## src/rtl/spi_vector_tx.sv

```systemverilog
// SPI mode-0 master: sends an 8-bit command and then up to PAYLOAD_W payload bits, MSB first.
// Define SPI_TX_MISO_EN to add i_miso capture into rx_data.
module spi_vector_tx #(
  parameter int PAYLOAD_W = 72,
  parameter int SCLK_DIV  = 2,
  parameter int GAP_CYC   = 4
) (
  input  logic                           clk,
  input  logic                           reset,
  input  logic                           start,
  input  logic [7:0]                     cmd,
  input  logic [PAYLOAD_W-1:0]           payload,
  input  logic [$clog2(PAYLOAD_W+1)-1:0] len,
  output logic                           o_sclk,
  output logic                           o_mosi,
  output logic                           o_ss_n,
  output logic                           busy,
  output logic                           done
`ifdef SPI_TX_MISO_EN
  ,
  input  logic                           i_miso,
  output logic [7:0]                     rx_data
`endif
);

  localparam int LEN_W    = $clog2(PAYLOAD_W + 1);
  localparam int HALF_MAX = (SCLK_DIV > GAP_CYC) ? SCLK_DIV : GAP_CYC;
  localparam int HALF_W   = $clog2(HALF_MAX + 1);
  localparam int BIT_W    = $clog2(PAYLOAD_W + 9);
  localparam int SR_W     = PAYLOAD_W + 8;

  localparam logic [HALF_W-1:0] HALF_D  = HALF_W'(SCLK_DIV - 1);
  localparam logic [HALF_W-1:0] HALF_G  = HALF_W'(GAP_CYC - 1);
  localparam logic [LEN_W-1:0]  LEN_MAX = LEN_W'(PAYLOAD_W);

  typedef enum logic [2:0] {IDLE, SHIFT_LO, SHIFT_HI, HOLD, GAP} state_t;

  state_t            state, state_nxt;
  logic [HALF_W-1:0] half_cnt, half_nxt;
  logic [BIT_W-1:0]  bit_cnt, bit_nxt;
  logic [SR_W-1:0]   sr, sr_nxt;
  logic              sclk_nxt, mosi_nxt, ss_n_nxt, busy_nxt, done_nxt;

  logic [LEN_W-1:0]  len_c;
  logic [SR_W-1:0]   frame;

  // The payload is left-aligned so that payload[len-1] follows cmd[0] directly.
  assign len_c = (len > LEN_MAX) ? LEN_MAX : len;
  assign frame = {cmd, payload << (LEN_MAX - len_c)};

`ifdef SPI_TX_MISO_EN
  logic [7:0] rx_nxt;
`endif

  always_comb begin
    state_nxt = state;
    half_nxt  = half_cnt;
    bit_nxt   = bit_cnt;
    sr_nxt    = sr;
    sclk_nxt  = o_sclk;
    mosi_nxt  = o_mosi;
    ss_n_nxt  = o_ss_n;
    busy_nxt  = busy;

    unique case (state)
      IDLE: begin
        if (start) begin
          state_nxt = SHIFT_LO;
          half_nxt  = HALF_D;
          bit_nxt   = BIT_W'(len_c) + BIT_W'(8);
          // sr holds the bits still to be sent after the one now on o_mosi.
          sr_nxt    = {frame[SR_W-2:0], 1'b0};
          sclk_nxt  = 1'b0;
          mosi_nxt  = cmd[7];
          ss_n_nxt  = 1'b0;
          busy_nxt  = 1'b1;
        end
      end
      SHIFT_LO: begin
        if (half_cnt == '0) begin
          state_nxt = SHIFT_HI;
          half_nxt  = HALF_D;
          sclk_nxt  = 1'b1;
        end else begin
          half_nxt = half_cnt - 1'b1;
        end
      end
      SHIFT_HI: begin
        if (half_cnt == '0) begin
          half_nxt = HALF_D;
          sclk_nxt = 1'b0;
          if (bit_cnt > BIT_W'(1)) begin
            state_nxt = SHIFT_LO;
            bit_nxt   = bit_cnt - 1'b1;
            mosi_nxt  = sr[SR_W-1];
            sr_nxt    = {sr[SR_W-2:0], 1'b0};
          end else begin
            state_nxt = HOLD;
          end
        end else begin
          half_nxt = half_cnt - 1'b1;
        end
      end
      HOLD: begin
        if (half_cnt == '0) begin
          state_nxt = GAP;
          half_nxt  = HALF_G;
          ss_n_nxt  = 1'b1;
          mosi_nxt  = 1'b0;
        end else begin
          half_nxt = half_cnt - 1'b1;
        end
      end
      GAP: begin
        if (half_cnt == '0) begin
          state_nxt = IDLE;
          busy_nxt  = 1'b0;
        end else begin
          half_nxt = half_cnt - 1'b1;
        end
      end
      default: state_nxt = IDLE;
    endcase

    // done is registered, so it is raised one cycle early: when the next cycle is the final GAP cycle.
    done_nxt = (state_nxt == GAP) && (half_nxt == '0);

`ifdef SPI_TX_MISO_EN
    rx_nxt = rx_data;
    if (sclk_nxt && !o_sclk) rx_nxt = {rx_data[6:0], i_miso};
`endif
  end

  // NOTE: sequential state uses non-blocking assignments only; all next values come from the comb block above.
  always_ff @(posedge clk) begin
    if (reset) begin
      state    <= IDLE;
      half_cnt <= '0;
      bit_cnt  <= '0;
      sr       <= '0;
      o_sclk   <= 1'b0;
      o_mosi   <= 1'b0;
      o_ss_n   <= 1'b1;
      busy     <= 1'b0;
      done     <= 1'b0;
`ifdef SPI_TX_MISO_EN
      rx_data  <= '0;
`endif
    end else begin
      state    <= state_nxt;
      half_cnt <= half_nxt;
      bit_cnt  <= bit_nxt;
      sr       <= sr_nxt;
      o_sclk   <= sclk_nxt;
      o_mosi   <= mosi_nxt;
      o_ss_n   <= ss_n_nxt;
      busy     <= busy_nxt;
      done     <= done_nxt;
`ifdef SPI_TX_MISO_EN
      rx_data  <= rx_nxt;
`endif
    end
  end

endmodule

```

## config.mk

```make
export PLATFORM = ihp-sg13g2
export DESIGN_NAME = spi_vector_tx
export DESIGN_NICKNAME = d
export VERILOG_FILES = /design/src/rtl/spi_vector_tx.sv
export SDC_FILE = /design/constraint.sdc
export NUM_CORES = 1
export LEC_CHECK = 0
export BUFFER_PORTS_ARGS = -buffer_cell sg13g2_buf_2
export CAP_MARGIN = 20
export CORE_MARGIN = 25
export CORE_UTILIZATION = 58
export DETAILED_ROUTE_END_ITERATION = 12
export MAX_ROUTING_LAYER = Metal4
export PLACE_DENSITY = 0.82
export SYNTH_ARGS = -nofsm -noshare
export SYNTH_HDL_FRONTEND = slang
export SYNTH_SLANG_ARGS = --single-unit
```

## constraint.sdc

```tcl
create_clock -name clk -period 1.7 [get_ports clk]
set_input_delay 0.34 -clock clk [delete_from_list [all_inputs] [get_ports clk]]
set_output_delay 0.34 -clock clk [all_outputs]
set_load 0.05 [all_outputs]
```

== Word-level counts from Yosys, hierarchy flattened ==
Index checks and enable logic that the tools add are counted.

* Bits in registers: 98
* Logic and storage cells: 74
* Output and inout port bits: 5
* Input bits: 90

* Reductions and logical operators: 15
* Shifts and indexed selects: 1
* Multiplexer cells: 32
* $lt $le $gt $ge: 2
* Add/sub/neg operators: 4
* Equal/unequal tests: 11

{| class="wikitable"
|+ Operators with widths
! operator !! count
|-
| two-way mux 80 bit || 3
|-
| case mux 80 bit (2 select lines) || 1
|-
| << shifter 72 x 7 -> 72 bit || 1
|-
| two-way mux 7 bit || 4
|-
| two-way mux 3 bit || 9
|-
| case mux 3 bit (5 select lines) || 1
|-
| case mux 7 bit (2 select lines) || 1
|-
| inequality test 2 bit (second input constant) || 6
|-
| case mux 3 bit (4 select lines) || 1
|-
| logical NOT 3 bit || 3
|-
| AND reduction 4 bit || 2
|-
| adder 7 x 4 -> 7 bit (second input constant) || 1
|-
| greater-than comparator 7 x 1 -> 1 bit (second input constant) || 1
|-
| greater-than comparator 7 bit (second input constant) || 1
|-
| two-way mux 1 bit || 7
|-
| subtractor 7 x 1 -> 7 bit (second input constant) || 1
|-
| subtractor 7 bit (first input constant) || 1
|-
| == test 3 x 2 -> 1 bit (second input constant) || 2
|-
| == test 3 bit (second input constant) || 2
|-
| case mux 1 bit (3 select lines) || 2
|-
| AND reduction 3 bit || 2
|-
| nonzero test 2 bit || 3
|-
| nonzero test 3 bit || 2
|-
| AND reduction 5 bit || 1
|-
| other kinds (6) || 7
|}

== Longest topological paths before layout ==
Gate-level depths: netlist of the first run.

* Depth after elaboration: 6
* Depth in mapped cells: 14
* Depth with buffers taken out: 8

== Worst setup path before layout of the first run ==
Ideal clock, no wire load.

* Kind: input -> register
* Start point: input len[4]
* End point: register sr[62]
* Setup time: 0.127 ns
* Arrival: 1.678 ns
* Slack: -0.105 ns
* Stages on the path: 13
* Data required time: 1.573 ns
* Path buffers: 5
* Path through: buf_8 or3_1 buf_8 a21oi_1 buf_4 mux2_1 buf_1 and2_1 a21o_1 buf_2 mux2_1 a221oi_1 a21oi_1

* Cells in the longest elaborated chain, start to end: 6

{| class="wikitable"
|+ Ends and longest elaborated chain
! element !! line !! text
|-
| start: declaration || 13 || <nowiki>input logic [$clog2(PAYLOAD_W+1)-1:0] len,</nowiki>
|-
| greater-than comparator 7 bit || 48 || <nowiki>assign len_c = (len > LEN_MAX) ? LEN_MAX : len;</nowiki>
|-
| two-way mux 7 bit (*) || 48 ||
|-
| subtractor 7 bit (*) || 49 || <nowiki>assign frame = {cmd, payload << (LEN_MAX - len_c)};</nowiki>
|-
| << shifter 72 x 7 -> 72 bit (*) || 49 ||
|-
| two-way mux 80 bit (*) || 67 || <nowiki>if (start) begin</nowiki>
|-
| case mux 80 bit (2 select lines) (*) || 65 || <nowiki>unique case (state)</nowiki>
|-
| end signal: assignment || 153 || <nowiki>sr <= sr_nxt;</nowiki>
|-
| end: declaration || 41 || <nowiki>logic [SR_W-1:0] sr, sr_nxt;</nowiki>
|}

Every way passes the cells marked *; elsewhere a longest branch is shown, timed or not. The select of a mux whose other input is x is not followed.
A chain may end at the register's enable or synchronous reset.

== Worst setup path after layout of the first run ==
* Start point: input len[6]
* End point: register sr[63]

Same word-level chain as after synthesis.

==> impl_results.md, run 1 <==
- Worst EP required: 1870 ps
- WP depth: 12
- Final Cycle Share: 119%
- Residual DRC: 0
- Slew Viols, Final: 0
- Fin nets: 2415
- Antenna violations before repair: 0
- Largest net degree at the start of global routing: 17
- Mapped Avg Cell Area: 13.1 um^2
- First-pass DRT Iterations: 7
- Main synth FF type: dfrbpq_1
- Setup violators final: 68
- TritonCTS buffer count: 17
- Placer congestion estimate: 0.827
- Critical Path Start: len[6]
- Worst R2R Setup Slack: -50 ps
- Minimum clock period: 2020 ps
- Crit path max fanout: 7
- Metal4 Use GR: 3.64%
- Skew-Pair Late Insertion Delay: 310 ps
- Via count: 18200
- Slowest cell on the critical path: nor3_1
- Post-Synthesis Cells: 1658
- Crit-path cells: buf_2 -> inv_2 -> buf_2 -> buf_1 -> nor3_1 -> a221oi_1 -> buf_2 -> a21oi_2 -> and2_1 -> a21oi_2 -> a221oi_1 -> a21oi_1
- Clk sinks: 97
- Grt total ovfl: 0
- Vias per cell: 7.79
- Placed inst area: 25800 um^2
- Routed wire per std cell: 36.0 um
- Pwr Total: 0.0101 W
- Num rows: 50
- Worst slew pin tran: 421 ps
- Final hold vios: 0
- DP HPWL: 58300 um
- GRT Metal3 Usage: 23.8%
- Post-Synthesis Cell Area: 21800 um^2
- Die area: 59400 um^2
- All-Layer GR Usage: 22.2%
- CTS tree: built
- Cell mode on critical path: buf_2
- Global Route Metal2 Usage: 38.6%
- Die height: 244 um
- R2R Path End: done
- Critical path launch point type: primary input
- Synthesis-stage register bit count: 97
- CP endpoint: sr[63]
- Antenna diode count: 0
- Final antenna-violating net count: 0
- Critical Path End Type: flop
- First-pass GRT wire length: 110000 um
- Leak: 755 nW
- Number of tapcells: 0
- Area Overhead vs Synth: 32.3%
- GR peak layer: Metal2
- CTS root buf: buf_8
- Worst R2R Start: half_cnt[2]
- Number of distinct library cells after synthesis: 39
- Vias in the first global route: 15500
- Worst-path clk slew: 30 ps
- Core Util, Final: 78.9%
- Status: complete, but fails checks
- RSZ-0062 raised after global routing: yes
- Critical Path AT: 2190 ps
- Register area share after synthesis: 21.8%
- Post-layout instance area: 28800 um^2
- Yosys warns: 1
- Crit path largest cell delay: 350 ps
- HP Class: in2reg
- VDD IR-drop max: 7.35 mV
- Fillers: 1366
- Skew final: 12.7 ps
- Pwr per Cell Area: 350 nW/um^2
- Failing checks: fanout limit, setup timing
- Initial Util: 59.7%
- Setup WS post-layout: -317 ps
- R2R cell count: 16
- CP top delay family: compound AO/OA/AOI/OAI gates
- Buffers & Inverters on Critical Path: 5
- Slew headroom: 83.2%
- Core area: 36500 um^2
- CTS Buffer Depth: 2
- H-tree depth: 4
- I/O pin count: 95
- Die X: 244 um
- Share of cells above drive strength 1: 21.4%
- Port Buffers: 94
- Worst Hold Slack: 290 ps
- Max-fanout violation count: 1
- Max-cap viol count: 0
- Fmax: 496 MHz
- 1st-iter DRT viols: 2927
- WS Path Type: in2reg
- DRT Wirelength: 84200 um
-- flip-flops by register name, summed over array words and instances (netlist names) --
register and cells:
o_sclk 1, done 1, bit_cnt 7, busy 1
state 3, half_cnt 3, o_mosi 1, sr 79
o_ss_n 1
-- worst register-to-register path: cells and delay by family (launching register included) --
| kind | cells | stage delay, ps |
|---|---|---|
| DFF | 1 | 210 |
| AOI/OAI and AO/OA | 1 | 100 |
| buffers and inverters | 11 | 800 |
| and+or+nand+nor | 4 | 520 |
-- cells by family (layout without fill, tap and decap cells) --
group | count (synthesis) | in the layout | synth area share, %
other cells | 1 | 97 | 0.0334
simple gates | 552 | 552 | 22.2
xor+xnor | 5 | 5 | 0.334
mux | 97 | 97 | 10.4
flops | 97 | 97 | 21.8
buf+inv | 305 | 889 | 15.1
compound gates | 601 | 601 | 30.1
-- what timing repair did --
action,4_1_cts,5_1_grt
setup buffers,50,67
pin swaps,59,144
endpoints found under the setup margin,66,79
hold buffers,0,0
gates resized for setup,66,175
-- metrics by stage --
stage,std cells,setup TNS [ps],setup WS [ps]
after floorplan,1754,-202,-69.7
after global placement,2195,-22240,-466
after detailed placement,2199,-27160,-622
after CTS,2280,-251,-36.2
after global routing,2338,-7970,-276
final,2338,-8700,-317
-- layout make-up --
type	count	area, um^2	share of cell area [%]
clock inverters	15	81.6	0.284
inverters	71	396	1.37
repair buffers	786	7960	27.7
flip-flops and latches	97	4760	16.5
tie cells	97	704	2.45
multi-input cells	1255	14100	49.1
clock buffers	17	749	2.60
-- cell usage after synthesis, types with 26 or more instances --
master	number	share of area (%)
inv_1	68	1.7
a22oi_1	79	3.9
dfrbpq_1	97	22
and2_1	36	1.5
nor2b_1	26	1.1
mux2_1	72	6.0
nand2b_1	34	1.4
a221oi_1	139	9.3
a21o_1	39	2.3
buf_4	52	3.5
buf_2	66	2.8
nand3_1	49	2.0
a21oi_1	169	7.0
buf_1	79	2.6
o21ai_1	165	6.9
nand2_1	113	3.8
nor3_1	58	2.4
buf_8	33	3.6
nor2_1	145	4.8
-- layer usage --
layer | up-vias | routed length, um
Metal3 | 2811 | 33800
Metal5 | - | 0
Metal2 | 8011 | 30900
Metal4 | 0 | 19500
Metal1 | 7398 | -
-- report_power, final --
part | total, W | internal, W | switching (W)
Clock | 0.00218 | 0.00144 | 0.000740
Combinational | 0.00422 | 0.00177 | 0.00245
Sequential | 0.00368 | 0.00354 | 0.000141
Total | 0.0101 | 0.00675 | 0.00333
-- worst min-delay path by stage --
stage | from | end | slack (ps) | depth (start not counted)
finish | cmd[5] | sr[78] | 290 | 5
global route | cmd[5] | sr[78] | 290 | 5
CTS | cmd[5] | sr[78] | 270 | 5
detailed placement | sr[71] | sr[71] | 290 | 2
global placement | sr[69] | sr[69] | 270 | 2
floorplan | sr[69] | sr[69] | 260 | 2
-- cell usage in the layout, fill, tap and decap left out, types with 33 or more instances in the layout --
cell	n
inv_1	83
mux2_1	59
a221oi_1	139
a21oi_2	38
a21oi_1	141
buf_1	440
a22oi_1	79
tiehi	97
dfrbpq_1	95
buf_8	71
nor2_1	126
buf_4	39
buf_2	226
o21ai_1	165
nand2_1	102
and2_1	33
nand3_1	49
a21o_1	34
nor3_1	50
Note: power is estimated with default switching activity, not from simulation.
==> run 2, diff against run 1 <==
--- a/config.mk
+++ b/config.mk
@@ -5,13 +5,15 @@
 export SDC_FILE = /design/constraint.sdc
 export NUM_CORES = 1
 export LEC_CHECK = 0
+export ABC_AREA = 1
 export BUFFER_PORTS_ARGS = -buffer_cell sg13g2_buf_2
 export CAP_MARGIN = 20
 export CORE_MARGIN = 25
-export CORE_UTILIZATION = 58
+export CORE_UTILIZATION = 57
 export DETAILED_ROUTE_END_ITERATION = 12
 export MAX_ROUTING_LAYER = Metal4
 export PLACE_DENSITY = 0.82
+export RECOVER_POWER = 50
 export SYNTH_ARGS = -nofsm -noshare
 export SYNTH_HDL_FRONTEND = slang
 export SYNTH_SLANG_ARGS = --single-unit
==> run 2 against run 1 <==
  * The run still ends with fanout limit, setup timing unresolved
  * Combinational power down 9.5%
  * Utilization up 4.7 points
  * Global-route usage down 3.3 points
  * Largest cell class unchanged
  * Via count down 18%
==> impl_results.md, run 2 <==
- Status: complete, but fails checks
- Failing checks: fanout limit, setup timing
- Largest Register: sr
- Final hold vios: 0
- I/O pin count: 95
- Routed wire per std cell: 26.7 um
- Sw Pwr: 0.00317 W
- Max-fanout violation count: 1
- Register area share after synthesis: 26.1%
- HP Class: in2reg
- Storage cell area: 4750 um^2
- Post-Synthesis Cells: 1641
- Pint: 0.00662 W
- Critical Path Start: len[1]
- All-Layer GR Usage: 18.8%
- Fin nets: 2339
- Main synth FF type: dfrbpq_1
- Clock Power Share: 22.2%
- Slew headroom: 89.7%
- Max layer used: Metal4
- First-pass GRT wire length: 84100 um
- Max reg flops: 79
- Critical Path End Type: flop
- Vias in the first global route: 13000
- Max-cap viol count: 0
- VDD IR-drop max: 11.2 mV
- WS Path Type: in2reg
- Antenna violations before repair: 0
- Placer congestion estimate: 0.720
- Synth top area cells: dfrbpq_1 (26%), nand3_1 (19%), nand2_1 (15%), a21oi_1 (10%), o21ai_1 (5.4%)
- Residual DRC: 0
- Num rows: 46
- Combinational power share: 39.0%
- Hold Path End: busy
- DRT Wirelength: 60400 um
- Minimum clock period: 2110 ps
- Largest registers: sr (79), bit_cnt (7)
- Number of tapcells: 0
- Yosys warns: 1
- 1st-iter DRT viols: 1730
- Number of distinct library cells after synthesis: 33
- Core area: 31000 um^2
- Leak: 569 nW
- Crit path max fanout: 7
- Metal4 WL: 8370 um
- Mapped Avg Cell Area: 11.1 um^2
- Area Overhead vs Synth: 42.1%
- Yosys top cell by area: dfrbpq_1
- Largest net degree at the start of global routing: 17
- Antenna diode count: 0
- Final Cycle Share: 124%
- Die area: 52300 um^2
- Metal3 wire length: 24200 um
- Via count: 15000
- RSZ-0062 raised after global routing: yes
- Area occupied by multi-input gates: 12400 um^2
- Most common cell in the netlist: nand2_1
- H-tree depth: 4
- Commonest non-fill, non-tap cell in the layout: nand3_1
- Critical Path AT: 2290 ps
- Worst R2R Setup Slack: -80 ps
- TritonCTS buffer count: 17
- Most frequent cells in the layout: nand3_1 (382), buf_1 (361), nand2_1 (261)
- Fmax: 474 MHz
- Critical path launch point type: primary input
- Grt total ovfl: 0
- Initial Util: 58.8%
- Setup TNS: -19540 ps
- Setup violators final: 71
- Die X: 229 um
- Net Sw Frac: 32.4%
- Sequential share of power: 38.9%
- Hold path start: reset
- Port Buffers: 94
- Pwr per Cell Area: 378 nW/um^2
- WHS Path Cells: 2
- Fillers: 1098
- Synthesis-stage register bit count: 97
- Post-Synthesis Cell Area: 18200 um^2
- R2R cell count: 11
- Vias per cell: 6.61
- Slew Viols, Final: 0
- Metal2 WL: 27900 um
- Worst R2R Start: state[2]
- Area fraction of the dominant cell type after synthesis: 26.1%
- Share of cells above drive strength 1: 25.6%
- CTS Buffer Depth: 2
- Die height: 229 um
- Skew-Pair Late Insertion Delay: 300 ps
- DP HPWL: 42500 um
- CTS root buf: buf_8
- First-pass DRT Iterations: 5
- Worst slew pin tran: 259 ps
- Final antenna-violating net count: 0
- Core Util, Final: 83.6%
- R2R Path End: sr[22]
- Clk sinks: 97
- Worst-path clk slew: 30 ps
- Synth cell count leaders: nand2_1 (387), nand3_1 (382), a21oi_1 (205)
- Setup WS post-layout: -408 ps
- Skew final: 13.4 ps
- CTS tree: built
- Worst EP required: 1880 ps
==> run 2: critical path: stages <==
cell	delay (ps)
buf_16	60
nor2_2	70
nand2_2	70
nand2_2	50
nand2_2	60
nand2_2	90
buf_8	100
nand2_2	110
buf_8	140
buf_8	90
nand2_2	30
nand2_2	60
o21ai_1	210
nand2_1	120
o21ai_1	80
o21ai_1	150
buf_2	120
a21oi_2	110
nor2_2	70
a21oi_2	90
a21oi_2	70
==> run 2: stage by stage <==
stage | instances | instance area [um^2] | hold slack (ps) | setup WS (ps) | total power [W]
2_1_floorplan | 1737 | 19100 | 279 | -175 | 0.00567
3_3_place_gp | 2141 | 22500 | 293 | -540 | 0.00675
3_5_place_dp | 2145 | 22500 | 297 | -754 | 0.00685
4_1_cts | 2226 | 24500 | 190 | -143 | 0.00925
5_1_grt | 2262 | 25900 | 173 | -452 | 0.0102
6_report | 2262 | 25900 | 205 | -408 | 0.00979
==> run 2: metal layers <==
layer   up-vias  global-route usage, %
Metal5        -                      -
Metal4        0                   1.25
Metal3     1470                   20.4
Metal2     6713                   34.4
Metal1     6774                      -
==> run 2: layout make-up <==
| cell class | instances | area share, % |
|---|---|---|
| inverter | 83 | 1.93 |
| clock inverter | 15 | 0.315 |
| clock buffer | 17 | 2.90 |
| tie | 97 | 2.72 |
| timing repair buffer | 633 | 25.7 |
| sequential | 97 | 18.4 |
| multi-input combinational | 1320 | 48.0 |
==> run 2: how the worst max path moves through the flow <==
stage / endpoint / slack (ps) / cells past startpoint
6_report: sr[57] / -410 / 21
5_1_grt: sr[61] / -450 / 23
4_1_cts: sr[49] / -140 / 19
3_5_place_dp: sr[49] / -750 / 22
3_3_place_gp: sr[66] / -540 / 21
2_1_floorplan: sr[72] / -170 / 19
==> run 2: cells by family after synthesis <==
group / Yosys count / synth area share (%)
and+or+nand+nor: 961 / 43.9
AOI/OAI and AO/OA: 357 / 18.8
buffers and inverters: 223 / 10.9
DFF: 97 / 26.1
xor gates and xnor gates: 1 / 0.0797
muxes: 1 / 0.0996
other: 1 / 0.0398
==> run 2: power by group through the flow <==
stage	logic, W	registers [W]	clock network (W)
detailed placement	0.00303	0.00382	0
finish	0.00382	0.00381	0.00217
CTS	0.00328	0.00379	0.00218
floorplan	0.00189	0.00378	0
global placement	0.00295	0.00380	0
global route	0.00407	0.00383	0.00227
==> run 2: repair_timing <==
action	CTS	global route
setup buffers	53	48
resized for setup	143	192
endpoints found under the hold margin	0	0
endpoints found under the setup margin	71	84
hold buffers	0	0
gates cloned	0	0
pin swaps	101	147
==> run 3, diff against run 2 <==
--- a/config.mk
+++ b/config.mk
@@ -13,7 +13,6 @@
 export DETAILED_ROUTE_END_ITERATION = 12
 export MAX_ROUTING_LAYER = Metal4
 export PLACE_DENSITY = 0.82
-export RECOVER_POWER = 50
 export SYNTH_ARGS = -nofsm -noshare
 export SYNTH_HDL_FRONTEND = slang
 export SYNTH_SLANG_ARGS = --single-unit
==> run 3 against run 2 <==
  * The run still ends with fanout limit, setup timing unresolved
  * Total power is essentially flat
  * Clock power is essentially flat
  * Hold slack lost 2.4 ps
  * Die area unchanged
  * Utilization barely moved
  * Combinational power about the same
  * Clock-buffer cell count did not move
  * Sequential cell count unchanged
  * Clock skew grew 2.2 ps
  * Critical endpoint is now sr[61]
  * Largest power group unchanged
==> impl_results.md, run 3 (synthesis results as in run 2) <==
- Worst slew pin tran: 229 ps
- Fmax: 477 MHz
- WS Path Type: in2reg
- Crit path max fanout: 7
- Slew Viols, Final: 0
- CTS root buf: buf_8
- Cell mode on critical path: nand2_2
- Max reg flops: 79
- Critical Path End Type: flop
- CTS tree: built
- Failing checks: fanout limit, setup timing
- Final Cycle Share: 123%
- Vias in the first global route: 13000
- Critical Path AT: 2260 ps
- Largest net degree at the start of global routing: 17
- Port Buffers: 94
- Clk sinks: 97
- Storage cell area: 4750 um^2
- Skew-Pair Late Insertion Delay: 310 ps
- Area occupied by multi-input gates: 12400 um^2
- Placer congestion estimate: 0.720
- DRT Wirelength: 60300 um
- Leak: 569 nW
- Routed wire per std cell: 26.7 um
- Vias per cell: 6.59
- Via count: 14900
- Largest registers: sr (79), bit_cnt (7)
- Worst R2R Setup Slack: -20 ps
- Skew final: 15.6 ps
- Worst Hold Slack: 203 ps
- 1st-iter DRT viols: 1618
- DP HPWL: 42500 um
- CTS Buffer Depth: 2
- Pwr per Cell Area: 378 nW/um^2
- Most frequent cells in the layout: nand3_1 (382), buf_1 (356), nand2_1 (261)
- Placed inst area: 22500 um^2
- Setup WS post-layout: -396 ps
- Crit-path cells: buf_16 -> nor2_2 -> nand2_2 -> nand2_2 -> nand2_2 -> nand2_2 -> buf_8 -> nand2_2 -> buf_8 -> buf_4 -> nand2_1 -> nand2_2 -> inv_1 -> nand2_1 -> nand3_1 -> buf_1 -> nand2_1 -> nor2_2 -> a21oi_2 -> nand2_1 -> o21ai_1 -> a22oi_1 -> a21oi_1
- Grt total ovfl: 0
- Crit path largest cell delay: 150 ps
- Share of cells above drive strength 1: 25.8%
- Cts hold-fix bufs: 0
- All-Layer GR Usage: 18.8%
- Antenna diode count: 0
- Largest Register: sr
- TritonCTS buffer count: 17
- Fin nets: 2339
- I/O pin count: 95
- First-pass DRT Iterations: 5
- Die area: 52300 um^2
- Max-fanout violation count: 1
- Post-layout instance area: 25900 um^2
- Fillers: 1094
- Critical path launch point type: primary input
- Num rows: 46
- H-tree depth: 4
- Commonest non-fill, non-tap cell in the layout: nand3_1
- Slew headroom: 90.8%
- Final hold vios: 0
- Antenna violations before repair: 0
- Final antenna-violating net count: 0
- Slowest cell on the critical path: a22oi_1
- Residual DRC: 0
- Status: complete, but fails checks
- HP Class: in2reg
- Die height: 229 um
- Worst-path clk slew: 30 ps
- Die X: 229 um
- Max-cap viol count: 0
- Area Overhead vs Synth: 42.2%
- Minimum clock period: 2100 ps
- RSZ-0062 raised after global routing: yes
- Initial Util: 58.8%
- Pwr Total: 0.00980 W
- Setup TNS: -19980 ps
- Worst EP required: 1870 ps
- Core area: 31000 um^2
- VDD IR-drop max: 11.2 mV
- Number of tapcells: 0
- First-pass GRT wire length: 84100 um
- Setup violators final: 71
[run 3: changes by cell type in the layout (fill, tap and decap cells not counted)]
cell    previous run  this run
nor2_1            48        47
buf_1            361       356
nor2_2            31        32
buf_2            168       173
[run 3: worst paths after layout]
check                            startpoint  endpoint  cells past startpoint
worst max-delay path                 len[1]    sr[61]                     23
worst min-delay path                  reset      busy                      2
worst max register to register  half_cnt[0]    sr[22]                     10
worst min register to register         busy      busy                      2
[run 3: per-stage QoR]
stage	setup slack (ps)	instances	util, %
floorplan	-175	1737	-
global placement	-540	2141	72.7
detailed placement	-754	2145	72.8
CTS	-143	2226	79.2
global route	-452	2262	83.6
finish	-396	2262	83.6
[run 3: critical path: cells and delay by family]
kind	cells	cell delay, ps
and+or+nand+nor	13	970
AOI/OAI and AO/OA	4	390
buffers and inverters	6	560
[run 3: what timing repair did]
item	CTS	global route
resized for setup	143	192
cloned	0	0
setup endpoints to repair	71	84
setup buffers	53	48
pin swaps	101	147
[run 3: routing by layer]
layer   wire, um  global-route usage (%)  vias up  part of all wire (%)
Metal1         -                       -     6775                     -
Metal2     28100                    34.4     6717                    47
Metal3     24100                    20.4     1420                    40
Metal4      8130                    1.25        0                    13
Metal5         0                       -        -                     0
[run 3: power breakdown]
part           switching (W)  internal [W]  total (W)
Sequential          0.000173       0.00363    0.00381
Combinational        0.00227       0.00155    0.00382
Clock               0.000736       0.00144    0.00217
[run 3: area by class of cell]
type / count / share of cell area, %
clock buffers: 17 / 2.89
clock inverters: 15 / 0.315
inverters: 83 / 1.93
multi-input cells: 1320 / 48.0
flip-flops and latches: 97 / 18.4
tie cells: 97 / 2.72
repair buffers: 633 / 25.8
